`src/rtl/pacman_move_ctrl.sv`:
```
// rtl/pacman_move_ctrl.sv - Pac-Man move controller: buttons to wall-checked grid moves for the map writer
module pacman_move_ctrl #(
  parameter int COLS        = 40,
  parameter int ROWS        = 30,
  parameter int MOVE_PERIOD = 5000000,
  parameter int START_X     = 20,
  parameter int START_Y     = 22
) (
  input  logic              CLOCK_50,
  input  logic              reset,
  input  logic              up,
  input  logic              down,
  input  logic              left,
  input  logic              right,
  input  logic              done,
  input  logic [4*COLS-1:0] rddata,
  output logic [4:0]        rdaddr,
  output logic [5:0]        curr_pacman_x,
  output logic [4:0]        curr_pacman_y,
  output logic [5:0]        next_pacman_x,
  output logic [4:0]        next_pacman_y,
  output logic              ready,
  output logic [1:0]        heading
);

  localparam int CNT_W = (MOVE_PERIOD > 1) ? $clog2(MOVE_PERIOD) : 1;
  localparam logic [CNT_W-1:0] CNT_LAST = CNT_W'(MOVE_PERIOD - 1);
  localparam logic [5:0] X_MAX   = 6'(COLS - 1);
  localparam logic [4:0] Y_MAX   = 5'(ROWS - 1);
  localparam logic [5:0] X_START = 6'(START_X);
  localparam logic [4:0] Y_START = 5'(START_Y);

  localparam logic [1:0] DIR_UP    = 2'd0;
  localparam logic [1:0] DIR_DOWN  = 2'd1;
  localparam logic [1:0] DIR_LEFT  = 2'd2;
  localparam logic [1:0] DIR_RIGHT = 2'd3;

  localparam logic [3:0] CELL_WALL = 4'd1;

  typedef enum logic [2:0] {
    S_IDLE,
    S_CALC,
    S_RD1,
    S_RD2,
    S_CHECK,
    S_PRESENT
  } state_e;

  state_e           state_q, state_d;
  logic [CNT_W-1:0] tick_cnt_q, tick_cnt_d;
  logic             tick_pending_q, tick_pending_d;
  logic             req_valid_q, req_valid_d;
  logic [1:0]       req_dir_q, req_dir_d;
  logic [1:0]       heading_q, heading_d;
  logic [1:0]       cand_dir_q, cand_dir_d;
  logic             cand_is_req_q, cand_is_req_d;
  logic [5:0]       tgt_x_q, tgt_x_d;
  logic [4:0]       tgt_y_q, tgt_y_d;
  logic [4:0]       rdaddr_q, rdaddr_d;
  logic [5:0]       curr_x_q, curr_x_d, next_x_q, next_x_d;
  logic [4:0]       curr_y_q, curr_y_d, next_y_q, next_y_d;
  logic             ready_q, ready_d;

  logic       tick_wrap;
  logic       btn_any;
  logic [1:0] btn_dir;
  logic       req_clear;
  logic [1:0] sel_dir;
  logic [5:0] calc_x;
  logic [4:0] calc_y;
  logic [3:0] tgt_cell;

  assign tick_wrap = (tick_cnt_q == CNT_LAST);
  assign tick_cnt_d = tick_wrap ? '0 : tick_cnt_q + 1'b1;

  // Button priority encoder: up > down > left > right.
  always_comb begin
    btn_any = up | down | left | right;
    btn_dir = DIR_RIGHT;
    if (up)        btn_dir = DIR_UP;
    else if (down) btn_dir = DIR_DOWN;
    else if (left) btn_dir = DIR_LEFT;
  end

  // Request latch: any held button reloads it, even on the cycle it is consumed.
  always_comb begin
    req_valid_d = req_valid_q;
    req_dir_d   = req_dir_q;
    if (btn_any) begin
      req_valid_d = 1'b1;
      req_dir_d   = btn_dir;
    end else if (req_clear) begin
      req_valid_d = 1'b0;
    end
  end

  // First attempt uses the request if any; the retry from CHECK always uses the heading.
  assign sel_dir = (state_q == S_CALC && req_valid_q) ? req_dir_q : heading_q;

  // Target cell one step from curr in sel_dir, with tunnel wrap on every edge.
  always_comb begin
    calc_x = curr_x_q;
    calc_y = curr_y_q;
    case (sel_dir)
      DIR_UP:   calc_y = (curr_y_q == 5'd0)  ? Y_MAX : curr_y_q - 5'd1;
      DIR_DOWN: calc_y = (curr_y_q == Y_MAX) ? 5'd0  : curr_y_q + 5'd1;
      DIR_LEFT: calc_x = (curr_x_q == 6'd0)  ? X_MAX : curr_x_q - 6'd1;
      default:  calc_x = (curr_x_q == X_MAX) ? 6'd0  : curr_x_q + 6'd1;
    endcase
  end

  // Pick the 4-bit cell at the target column; column 0 sits in the top nibble.
  always_comb begin
    tgt_cell = 4'd0;
    for (int i = 0; i < COLS; i++) begin
      if (tgt_x_q == 6'(i)) tgt_cell = rddata[4*(COLS-1-i) +: 4];
    end
  end

  // Move FSM: next state plus all datapath register updates.
  always_comb begin
    state_d        = state_q;
    tick_pending_d = tick_pending_q | tick_wrap;
    req_clear      = 1'b0;
    heading_d      = heading_q;
    cand_dir_d     = cand_dir_q;
    cand_is_req_d  = cand_is_req_q;
    tgt_x_d        = tgt_x_q;
    tgt_y_d        = tgt_y_q;
    rdaddr_d       = rdaddr_q;
    curr_x_d       = curr_x_q;
    curr_y_d       = curr_y_q;
    next_x_d       = next_x_q;
    next_y_d       = next_y_q;
    ready_d        = ready_q;
    case (state_q)
      S_IDLE: begin
        if (tick_pending_q) begin
          tick_pending_d = tick_wrap;
          state_d        = S_CALC;
        end
      end
      S_CALC: begin
        cand_dir_d    = sel_dir;
        cand_is_req_d = req_valid_q;
        tgt_x_d       = calc_x;
        tgt_y_d       = calc_y;
        rdaddr_d      = calc_y;
        state_d       = S_RD1;
      end
      S_RD1: state_d = S_RD2;
      S_RD2: state_d = S_CHECK;
      S_CHECK: begin
        if (tgt_cell != CELL_WALL) begin
          next_x_d  = tgt_x_q;
          next_y_d  = tgt_y_q;
          heading_d = cand_dir_q;
          req_clear = 1'b1;
          ready_d   = 1'b1;
          state_d   = S_PRESENT;
        end else if (cand_is_req_q && cand_dir_q != heading_q) begin
          req_clear     = 1'b1;
          cand_dir_d    = heading_q;
          cand_is_req_d = 1'b0;
          tgt_x_d       = calc_x;
          tgt_y_d       = calc_y;
          rdaddr_d      = calc_y;
          state_d       = S_RD1;
        end else begin
          req_clear = cand_is_req_q;
          state_d   = S_IDLE;
        end
      end
      S_PRESENT: begin
        if (done) begin
          curr_x_d = next_x_q;
          curr_y_d = next_y_q;
          ready_d  = 1'b0;
          state_d  = S_IDLE;
        end
      end
      default: state_d = S_IDLE;
    endcase
  end

  // State and datapath registers; reset drops any move in flight.
  always_ff @(posedge CLOCK_50 or negedge reset) begin
    if (!reset) begin
      state_q        <= S_IDLE;
      tick_cnt_q     <= '0;
      tick_pending_q <= 1'b0;
      req_valid_q    <= 1'b0;
      req_dir_q      <= DIR_UP;
      heading_q      <= DIR_RIGHT;
      cand_dir_q     <= DIR_RIGHT;
      cand_is_req_q  <= 1'b0;
      tgt_x_q        <= X_START;
      tgt_y_q        <= Y_START;
      rdaddr_q       <= Y_START;
      curr_x_q       <= X_START;
      curr_y_q       <= Y_START;
      next_x_q       <= X_START;
      next_y_q       <= Y_START;
      ready_q        <= 1'b0;
    end else begin
      state_q        <= state_d;
      tick_cnt_q     <= tick_cnt_d;
      tick_pending_q <= tick_pending_d;
      req_valid_q    <= req_valid_d;
      req_dir_q      <= req_dir_d;
      heading_q      <= heading_d;
      cand_dir_q     <= cand_dir_d;
      cand_is_req_q  <= cand_is_req_d;
      tgt_x_q        <= tgt_x_d;
      tgt_y_q        <= tgt_y_d;
      rdaddr_q       <= rdaddr_d;
      curr_x_q       <= curr_x_d;
      curr_y_q       <= curr_y_d;
      next_x_q       <= next_x_d;
      next_y_q       <= next_y_d;
      ready_q        <= ready_d;
    end
  end

  assign rdaddr        = rdaddr_q;
  assign curr_pacman_x = curr_x_q;
  assign curr_pacman_y = curr_y_q;
  assign next_pacman_x = next_x_q;
  assign next_pacman_y = next_y_q;
  assign ready         = ready_q;
  assign heading       = heading_q;

endmodule

```
`config.mk`:
```
export PLATFORM = ihp-sg13g2
export DESIGN_NAME = pacman_move_ctrl
export DESIGN_NICKNAME = d
export VERILOG_FILES = /design/src/rtl/pacman_move_ctrl.sv
export SDC_FILE = /design/constraint.sdc
export NUM_CORES = 1
export LEC_CHECK = 0
export CAP_MARGIN = 20
export CELL_PAD_IN_SITES_DETAIL_PLACEMENT = 1
export CELL_PAD_IN_SITES_GLOBAL_PLACEMENT = 1
export CORE_ASPECT_RATIO = 0.9
export CORE_UTILIZATION = 45
export CTS_CLUSTER_DIAMETER = 60
export DETAILED_ROUTE_END_ITERATION = 10
export DONT_BUFFER_PORTS = 1
export PLACE_DENSITY = 0.83
export SLEW_MARGIN = 20
export SYNTH_ARGS = -nofsm -noshare
export SYNTH_HDL_FRONTEND = slang
export SYNTH_SLANG_ARGS = --single-unit
```
`constraint.sdc`:
```
create_clock -name CLOCK_50 -period 2.62 [get_ports CLOCK_50]
set_input_delay 0.131 -clock CLOCK_50 [delete_from_list [all_inputs] [get_ports CLOCK_50]]
set_output_delay 0.131 -clock CLOCK_50 [all_outputs]
set_load 0.05 [all_outputs]
```
# Word level (Yosys, flattened, before mapping)
# Cells that the tools add are included.
# classes
addsub,5
eq_ne,56
mux,78
n_bitwise,4
n_reduce_logical,16
# op_table
op,n
two-way mux 4 bit,40
equality test 6 x 5 -> 1 bit (second input constant),16
equality test 6 bit (second input constant),9
equality test 6 x 4 -> 1 bit (second input constant),8
equality test 6 x 3 -> 1 bit (second input constant),4
two-way mux 6 bit,4
one-hot mux 6 bit (2 select lines),2
adder 23 x 1 -> 23 bit (second input constant),1
equality test 23 bit (second input constant),1
two-way mux 23 bit,1
two-way mux 5 bit,4
one-hot mux 5 bit (2 select lines),2
one-hot mux 3 bit (6 select lines),1
equality test 6 x 2 -> 1 bit (second input constant),2
zero test 6 bit,2
two-way mux 1 bit,12
two-way mux 2 bit,6
inequality test 2 bit (second input constant),5
two-way mux 3 bit,3
adder 6 x 1 -> 6 bit (second input constant),1
equality test 3 x 2 -> 1 bit (second input constant),2
equality test 3 bit (second input constant),2
equality test 6 x 1 -> 1 bit (second input constant),1
AND reduction 2 bit,3
19 further kinds,27
# word_totals
register_bits,69
out_inout_bits,30
wordCells,174

# Depth between registers and ports, before layout
# Gate-level depths: netlist of run 1.
# logic_depth
ltp_word,46
ltp_mapped,13
mapped_depth_nobuf,8

# Least setup slack after synthesis of run 1
# OpenSTA, ideal clock, no wires.
# synth_path
path_type,reg2reg
start,register tgt_x_q[0]
end,register rdaddr_q[3] (netlist: rdaddr[3])
arrival_ps,1624
path_slack_ps,875
stages_incl_launch_ff,14
n_path_buf,5
period_less_slack_ps,1745
path_cell_list,dfrbpq_1 buf_16 nor2b_1 buf_4 buf_4 nand4_1 and3_1 nand4_1 or4_1 nor4_2 a22oi_1 buf_2 buf_4 mux2_1
# synth_between
elab_chain_len,44
word_cells_on_any_way,83
classes_between,eq/ne (41); mux (40); reduce/logical (2)
# synth_lines
item,line,source
from (decl),57,"logic [5:0] tgt_x_q, tgt_x_d;"
from (signal assigned),214,tgt_x_q <= tgt_x_d;
zero test 6 bit,116,if (tgt_x_q == 6'(i)) tgt_cell = rddata[4*(COLS-1-i) +: 4];
two-way mux 4 bit (39 in a row),116,
two-way mux 4 bit *,116,
inequality test 4 x 1 -> 1 bit *,154,if (tgt_cell != CELL_WALL) begin
inequality test 2 bit (no source line) *,--,
AND reduction 3 bit (no source line) *,--,
to (signal assigned),216,rdaddr_q <= rdaddr_d;
to (decl),59,"logic [4:0] rdaddr_q, rdaddr_d;"
# Every way passes the cells marked *; elsewhere a longest branch is shown, timed or not.
# A chain may end at the register's enable or synchronous reset.

# Final worst setup path of run 1
# layout_path
start,register tgt_x_q[5]
end,register next_y_q[0] (netlist: next_pacman_y[0])
# layout_between
elab_chain_len,43
word_cells_on_any_way,82
classes_between,eq/ne (40); mux (40); reduce/logical (2)
# layout_lines
item,line,source
zero test 6 bit,116,
two-way mux 4 bit (39 in a row),116,
two-way mux 4 bit *,116,
inequality test 4 x 1 -> 1 bit *,154,
AND reduction 2 bit (no source line) *,--,
to (signal assigned),220,next_y_q <= next_y_d;
to (decl),61,"logic [4:0] curr_y_q, curr_y_d, next_y_q, next_y_d;"
# Marks and branches as above.

==> results of run 1 <==
==> layer usage <==
layer	GRT usage (%)	up-vias	wire (um)
Metal5	0	-	30
Metal4	0.0859	5	858
Metal3	17.0	168	11800
Metal2	26.6	2423	13500
Metal1	-	2361	-
==> state kept, by name, summed over array words and instances, names as in the netlist, 2 cells and up <==
register	flops
heading	2
tick_cnt_q	23
next_pacman_y	5
req_dir_q	2
curr_pacman_x	6
curr_pacman_y	5
state_q	3
next_pacman_x	6
tgt_x_q	6
cand_dir_q	2
rdaddr	5
==> tightest hold or removal path: stages <==
cell and delay [ns]:
inv_1 0.03, o21ai_1 0.16, o21ai_1 0.08
==> worst max-delay path by stage <==
stage,start,endpoint,slack (ns),cells past startpoint
after CTS,tgt_x_q[5],next_pacman_y[0],0.20,11
after global placement,tgt_x_q[5],rdaddr[0],0.30,11
after global routing,tgt_x_q[5],next_pacman_y[0],0.0003,11
final,tgt_x_q[5],next_pacman_y[0],0.16,11
after floorplan,tgt_x_q[0],rdaddr[3],0.87,13
after detailed placement,tgt_x_q[5],next_pacman_y[0],0.24,11
==> stage by stage <==
stage	power (mW)	cells	util (%)	hold slack, ns	instance area, um^2
CTS	2.78	666	49.9	0.134	10000
detailed placement	1.45	629	45.1	0.197	9080
finish	2.77	676	50.2	0.159	10100
floorplan	1.44	640	-	0.184	9420
global route	2.84	676	50.2	0.132	10100
global placement	1.45	629	45.1	0.186	9080
==> layout by cell type (no fill, tap or decap), types with 2 or more instances in the layout <==
cell type / count
dfrbpq_1: 69
nand3_1: 56
o21ai_1: 51
buf_1: 51
inv_1: 49
nand2_1: 49
mux2_1: 49
nor2_1: 34
a21oi_1: 25
a22oi_1: 25
and2_1: 22
nor3_1: 21
xnor2_1: 19
nand4_1: 18
nor2b_1: 17
buf_16: 16
and3_1: 13
or2_1: 11
xor2_1: 10
nand2b_1: 10
a21o_1: 9
a221oi_1: 9
dlygate4sd3_1: 9
nor4_1: 6
nand3b_1: 6
or3_1: 4
and4_1: 3
nor4_2: 3
buf_2: 3
or4_1: 2
buf_8: 2
==> kinds of logic (layout without fill, tap and decap cells) <==
group / after synthesis / in the layout / share of synthesized area [%]
AND/OR/NAND/NOR: 278 / 278 / 27.4
AO/OA/AOI/OAI: 120 / 120 / 13.0
flip-flops: 69 / 69 / 35.9
multiplexers: 50 / 50 / 9.84
buffers and inverters: 94 / 130 / 9.48
XOR/XNOR: 29 / 29 / 4.47
==> power by group through the flow <==
stage	logic (mW)	registers (mW)	clock network, mW
2_1_floorplan	0.0286	1.41	0
5_1_grt	0.0675	1.40	1.37
4_1_cts	0.0573	1.40	1.32
6_report	0.0622	1.40	1.31
3_3_place_gp	0.0333	1.42	0
3_5_place_dp	0.0348	1.42	0
==> repair_timing <==
item,4_1_cts,5_1_grt
endpoints found under the setup margin,0,8
endpoints found under the hold margin,29,0
setup buffers,0,0
hold buffers,9,0
==> layout make-up <==
cell class	instances	area, um^2	area share [%]
clock buffer	17	749	7.41
timing repair buffer	64	568	5.62
inverter	38	207	2.05
multi-input combinational	477	5150	50.9
sequential	69	3380	33.4
clock inverter	11	59.9	0.592
==> flow_summary.toml, run 1 <==
[outcome]
outcome = "finished, violations left"
violations = "fanout limit"

[synth]
syn_inst = 640
ys_seq_area_share_pct = 35.9
yosys.area.top_type_share_pct = 35.9
syn-cell-area_um2 = 9420
synth_seq_cells = 69
yosys.area.top_type = "dfrbpq_1"
synth-main-ff-cell = "dfrbpq_1"
synthTopCellsByArea = "dfrbpq_1, mux2_1, nand3_1, o21ai_1, nand2_1"
ys_top_cells_by_count = "dfrbpq_1, nand3_1, o21ai_1"
yosysWarnings = 1
syn-num-nets = 807
syn_area_per_cell_um2 = 14.7
ys_types = 36
synth.most_common_cell = "dfrbpq_1"

[layout]
fillers = 1402
diodes = 0
drive_above_1_share_pct = 4.14
area_delta_synth_final_pct = 7.34
nNetsFinal = 834

[clock_tree]
cts_resized = 0
cts_tree = "done"
clkTransAtPathRegs_ns = 0.03
htree_levels = 4
numCtsBuffers = 17
cts_sinks = 69
cts_root_buf = "buf_8"
clock_latency_ns = 0.29
clockBufferDepth = 2

[power]
vdd_ir_drop_max_mv = 4.50
leakage_nw = 609
internal-power_mw = 2.35
p_sw_mw = 0.420
pwr-share-comb_pct = 2.2
p_seq_share_pct = 50.6
p_clk_share_pct = 47.2
switching_share_pct = 15.2
p_per_area_nw_per_um2 = 274

[drt]
vias = 4957
antenna_left = 0
drtPass1Iterations = 4
drc = 0
wl_per_cell_um = 38.7
routed_wl_mm = 26.2
first_iter_violations = 313
routed_via_density = 7.33

[hold_path]
hold_depth = 3
hp-start = "done"
hold_class = "input pin to flip-flop"
hold_path_end = "state_q[0]"

[critical_path]
r2r-start = "tgt_x_q[5]"
endpoint_kind = "flip-flop"
slowest_delay_ns = 0.36
cp.buffers_inverters = 3
critPathKind = "flip-flop to flip-flop"
crit_path_max_fanout = 8
rrSetupSlack_ns = 0.16
path_delay_family = "compound AO/OA/AOI/OAI gates"
crit_chain = "buf_1 -> nor2_1 -> buf_1 -> nand3_1 -> mux4_1 -> nand4_1 -> nor4_2 -> a221oi_1 -> a21oi_2 -> buf_2 -> mux2_1"
cp-start-kind = "flip-flop"
cpMostUsedCell = "buf_1"
cp.arrival_ns = 2.63
cp.required_ns = 2.79
crit_path_top_delay_cell = "a221oi_1"
r2r.worst_path.cells = 11
r2r_end = "next_pacman_y[0]"

[global_route]
grt_overflow = 0
grt_pass1_vias = 5030
grt_antenna_before_repair = 0
grtUsageTotal_pct = 10.6
grt_pass1_wl_mm = 38.5
grt_start_max_net_pins = 40

[die]
initial_core_util_pct = 46.8
tapCellCount = 0
core-area_um2 = 20100
rows = 35
die_h_um = 172
die_area_um2 = 32300
die_width_um = 188
ioPinCount = 197

[sta]
drv_fanout = 1
max_freq_mhz = 406
max_slew_margin_pct = 83.5
finClkSkew_ns = 0.00569
period_share_pct = 94.0
setup_tns_ns = 0
setup_violations = 0
slew_viol_final = 0
tightest_slew_ns = 0.413
period_minus_slack_ns = 2.46
hold_viol = 0
rsz0062_at_grt = "false"
finalWorstSetupSlack_ns = 0.156

[placed_design]
place_ws_ns = 0.237
gp_congestion = 0.598
port_buffers = 0
dp_hpwl_mm = 20.6

[flow_run]
max_cap_viol_count = 0
Power figures use the tool's default switching activity.
==> run 2: changes to the inputs <==
- ABC_AREA: default -> 1
- PLACE_DENSITY: 0.83 -> 0.86
==> flow_summary.toml, run 2 <==
[die]
die_area_um2 = 31000
tapCellCount = 0
die_width_um = 184
die_h_um = 169
core-area_um2 = 19000
rows = 34
ioPinCount = 197
initial_core_util_pct = 47.0

[global_route]
grt_overflow = 0
grt_antenna_before_repair = 0
grt_pass1_vias = 5383
grt_start_max_net_pins = 69
grt_pass1_wl_mm = 40.1
grtUsageTotal_pct = 11.6

[critical_path]
crit_path_top_delay_cell = "nor3_1"
cp-start-kind = "flip-flop"
r2r.worst_path.cells = 14
crit_path_max_fanout = 7
rrSetupSlack_ns = 0.27
r2r-start = "tgt_x_q[2]"
crit_chain = "nand2_1 -> nor3_1 -> nand2_1 -> o21ai_1 -> nor2_1 -> nand2_1 -> nor2_1 -> nand2_1 -> nor2_1 -> nand4_1 -> buf_1 -> buf_1 -> nand3_1 -> nand2_1"
cp.buffers_inverters = 2
cp.arrival_ns = 2.53
endpoint_kind = "flip-flop"
cpMostUsedCell = "nand2_1"
critPathKind = "flip-flop to flip-flop"
slowest_delay_ns = 0.45
r2r_end = "cand_dir_q[1]"
path_delay_family = "simple AND/OR/NAND/NOR gates"
cp.required_ns = 2.79

[sta]
tightest_slew_ns = 0.490
slew_viol_final = 0
hold_viol = 0
rsz0062_at_grt = "false"
max_freq_mhz = 425
setup_tns_ns = 0
drv_fanout = 1
setup_violations = 0
period_share_pct = 89.8
finClkSkew_ns = 0.0113
max_slew_margin_pct = 80.4
holdWs_ns = 0.00456
finalWorstSetupSlack_ns = 0.266
period_minus_slack_ns = 2.35

[synth]
syn_inst = 739
synth-main-ff-cell = "dfrbpq_1"
syn-num-nets = 906
syn-cell-area_um2 = 8930
synth.area.mux_share_pct = 0.609
ys_seq_area_share_pct = 37.8
ys_types = 28
synth.most_common_cell = "nand2_1"
synth_comb_area_leader = "simple AND/OR/NAND/NOR gates"
syn_area_per_cell_um2 = 12.1
yosysWarnings = 1
synth-xor-area-share_pct = 2.93
synth-compound-area-share_pct = 9.97
synthSimpleGateAreaFrac_pct = 41.2
yosys.area.top_type_share_pct = 37.8
synth_seq_cells = 69
yosys.area.top_type = "dfrbpq_1"
synthTopCellsByArea = "dfrbpq_1, nand2_1, nand3_1, nor2_1, o21ai_1"
ys_top_cells_by_count = "nand2_1, nor2_1, inv_1"

[clock_tree]
clock_latency_ns = 0.30
clkTransAtPathRegs_ns = 0.03
numCtsBuffers = 17
cts_sinks = 69
cts_resized = 0
htree_levels = 4
cts_root_buf = "buf_8"
cts_hold_repair.buffers = 3
clockBufferDepth = 2
cts_setup_buffers = 0
cts_tree = "done"

[layout]
regMostFlops = "tick_cnt_q"
post-route-util_pct = 52.0
nNetsFinal = 946
stdcell_area_um2 = 9880
largest_reg_flops = 23
drive_above_1_share_pct = 4.44
layout_common_cells = "nand2_1, inv_1, nor2_1"
final_common_cell = "nand2_1"
diodes = 0
area_delta_synth_final_pct = 10.6

[hold_path]
hold_path_end = "req_dir_q[1]"
hp-start = "down"
hold_depth = 3
hold_class = "input pin to flip-flop"

[drt]
drc = 0
routed_via_density = 6.55
routed_wl_mm = 27.1
first_iter_violations = 289
wl_per_cell_um = 34.4
vias = 5160
antenna_left = 0
drtPass1Iterations = 5

[placed_design]
port_buffers = 0
dp_hpwl_mm = 21.6
placed_area_um2 = 8930
gp_congestion = 0.596
place_ws_ns = 0.401

[flow_run]
max_cap_viol_count = 0

[outcome]
violations = "fanout limit"
outcome = "finished, violations left"

[power]
internal-power_mw = 2.35
p_clk_share_pct = 47.4
leakage_nw = 530
p_sw_mw = 0.408
switching_share_pct = 14.8
pwr-share-comb_pct = 1.5
vdd_ir_drop_max_mv = 8.19
p_seq_share_pct = 51.1
p_per_area_nw_per_um2 = 279
run 2: cell types whose count changed in the layout (fill, tap and decap cells not counted), sizes merged, moves of 11 or more:
cell,change
nor2,+64
nand3,+23
and2,-13
o21ai,+13
nand2,+125
buf,-18
inv,+50
mux2,-46
a22oi,-20
nor3,+19
or2,-11
run 2: cell families (layout without fill, tap and decap cells):
kind of cell / Yosys count / after routing
xor+xnor: 18 / 18
flops: 69 / 69
mux: 3 / 3
compound gates: 95 / 95
buf+inv: 107 / 156
simple gates: 447 / 447
run 2: layout make-up:
class / instances / area, um^2
timing repair buffer: 40 / 319
multi-input combinational: 563 / 4890
inverter: 88 / 481
clock inverter: 11 / 59.9
fill: 1409 / 9120
clock buffer: 17 / 749
sequential: 69 / 3380
run 2: per-stage QoR:
step | std cells | power (mW)
after floorplan | 739 | 1.44
after global placement | 745 | 1.44
after detailed placement | 745 | 1.44
after CTS | 776 | 2.77
after global routing | 788 | 2.82
final | 788 | 2.75
run 2: per-layer routing:
metal	GRT usage, %	routed length, um	part of all wire, %
Metal2	28.6	14000	52
Metal3	18.6	12200	45
Metal4	0.145	930	3.4
Metal5	0	16	0.059
run 2: worst max-delay path by stage:
| stage | cells past startpoint | endpoint | startpoint |
|---|---|---|---|
| 3_3_place_gp | 14 | tgt_x_q[5] | tgt_x_q[2] |
| 5_1_grt | 19 | cand_dir_q[1] | tgt_x_q[5] |
| 4_1_cts | 19 | cand_dir_q[1] | tgt_x_q[5] |
| 2_1_floorplan | 10 | tick_cnt_q[19] | tick_cnt_q[0] |
| 6_report | 14 | cand_dir_q[1] | tgt_x_q[2] |
| 3_5_place_dp | 19 | tgt_x_q[0] | tgt_x_q[5] |
run 2: power by group through the flow:
stage / logic (mW) / registers (mW) / clock network, mW
finish: 0.0421 / 1.41 / 1.31
global route: 0.0471 / 1.41 / 1.36
CTS: 0.0377 / 1.41 / 1.32
detailed placement: 0.0209 / 1.42 / 0
global placement: 0.0204 / 1.42 / 0
floorplan: 0.0165 / 1.42 / 0
run 2: worst register-to-register path, stage delays in order (launching register included):
cell,delay (ns)
dfrbpq_1,0.24
nand2_1,0.21
nor3_1,0.45
nand2_1,0.25
o21ai_1,0.16
nor2_1,0.06
nand2_1,0.07
nor2_1,0.05
nand2_1,0.04
nor2_1,0.05
nand4_1,0.09
buf_1,0.17
buf_1,0.19
nand3_1,0.13
nand2_1,0.07
==> run 3: changes to the inputs <==
- CTS_BUF_LIST: default -> sg13g2_buf_16
==> flow_summary.toml, run 3 (synthesis gave the netlist of run 2 again) <==
[outcome]
outcome = "finished, violations left"
violations = "fanout limit"

[drt]
drtPass1Iterations = 5
routed_wl_mm = 26.6
drc = 0
wl_metal3_mm = 11.8
route.metal4.wl_um = 768
routed_via_density = 6.61
top_layer_used = "Metal5"
first_iter_violations = 268
wl_metal2_mm = 14.0
wl_per_cell_um = 34.5
vias = 5110
antenna_left = 0

[sta]
max_freq_mhz = 436
period_share_pct = 87.6
slew_viol_final = 0
tightest_slew_ns = 0.534
holdWs_ns = 0.0216
hold_viol = 0
rsz0062_at_grt = "false"
finClkSkew_ns = 0.00704
period_minus_slack_ns = 2.29
drv_fanout = 1
max_slew_margin_pct = 78.7
setup_tns_ns = 0
setup_violations = 0
finalWorstSetupSlack_ns = 0.325

[layout]
area_delta_synth_final_pct = 9.32
diodes = 0
post-route-util_pct = 51.4
nNetsFinal = 931
drive_above_1_share_pct = 4.53
regMostFlops = "tick_cnt_q"
largest_reg_flops = 23
final_common_cell = "nand2_1"
stdcell_area_um2 = 9770
final-seq-area_um2 = 3380
fillers = 1411
layout_common_cells = "nand2_1, inv_1, nor2_1"
multiInputGateArea_um2 = 4890
instances_no_fill = 773

[global_route]
grtUsageTotal_pct = 11.5
grt_pass1_vias = 5328
grt_overflow = 0
grt_antenna_before_repair = 0
grt_start_max_net_pins = 70
grt_pass1_wl_mm = 39.8

[die]
core-area_um2 = 19000
rows = 34
ioPinCount = 197
tapCellCount = 0
die_width_um = 184
die_h_um = 169
die_area_um2 = 31000
initial_core_util_pct = 47.0

[critical_path]
cp.required_ns = 2.71
cp-start-kind = "flip-flop"
r2r.worst_path.cells = 14
r2r-start = "tgt_x_q[2]"
cp.arrival_ns = 2.39
rrSetupSlack_ns = 0.33
crit_path_max_fanout = 7
r2r_end = "tgt_x_q[4]"
critPathKind = "flip-flop to flip-flop"
endpoint_kind = "flip-flop"

[clock_tree]
cts_setup_buffers = 0
cts_hold_repair.buffers = 0
cts_root_buf = "buf_16"
cts_tree = "done"
clkTransAtPathRegs_ns = 0.02
numCtsBuffers = 17
clockBufferDepth = 2
clock_latency_ns = 0.22
cts_resized = 0
cts_sinks = 69
htree_levels = 4

[flow_run]
max_cap_viol_count = 0

[hold_path]
hold_class = "input pin to asynchronous set/reset pin"

[placed_design]
gp_congestion = 0.596
port_buffers = 0
placed_area_um2 = 8930
dp.cells = 745
place_ws_ns = 0.401
dp_hpwl_mm = 21.6

[power]
p_total_mw = 2.76
leakage_nw = 536
p_per_area_nw_per_um2 = 282
vdd_ir_drop_max_mv = 7.51
run 3: cell count changes in the layout (fill, tap and decap cells not counted):
cell / previous run / this run
buf_1: 36 / 24
dlygate4sd3_1: 3 / 0
buf_16: 16 / 17
buf_8: 1 / 0
run 3: area by class of cell:
class | count | share of cell area [%]
multi-input cells | 563 | 50.1
flip-flops and latches | 69 | 34.6
clock buffers | 17 | 7.90
inverters | 88 | 4.92
repair buffers | 25 | 1.88
clock inverters | 11 | 0.613
run 3: power breakdown:
group / switching, mW / internal (mW)
clock network: 0.379 / 0.947
registers: 0.000594 / 1.41
logic: 0.0104 / 0.0105
total: 0.390 / 2.37
run 3: worst max-delay path: stages, from the launching register on:
cell and delay, ns:
dfrbpq_1 0.23, nand2_1 0.22, nor3_1 0.42, nand2_1 0.23, o21ai_1 0.16, nor2_1 0.06, nand2_1 0.07, nor2_1 0.05
nand2_1 0.04, nor2_1 0.05, nand4_1 0.09, buf_1 0.18, buf_1 0.18, nand3_1 0.12, nand2_1 0.06
run 3: metal layers:
metal,track usage (%),vias up
Metal5,0,-
Metal3,18.4,146
Metal1,-,2517
Metal2,28.6,2443
Metal4,0.159,4
run 3: worst max path at each step:
stage                        from             end  slack (ns)  cells after the start
floorplan           tick_cnt_q[0]  tick_cnt_q[19]        1.08                     10
global route           tgt_x_q[5]      tgt_x_q[3]        0.09                     19
detailed placement     tgt_x_q[5]      tgt_x_q[0]        0.40                     19
finish                 tgt_x_q[2]      tgt_x_q[4]        0.33                     14
CTS                    tgt_x_q[5]      tgt_x_q[0]        0.37                     19
global placement       tgt_x_q[2]      tgt_x_q[5]        0.51                     14
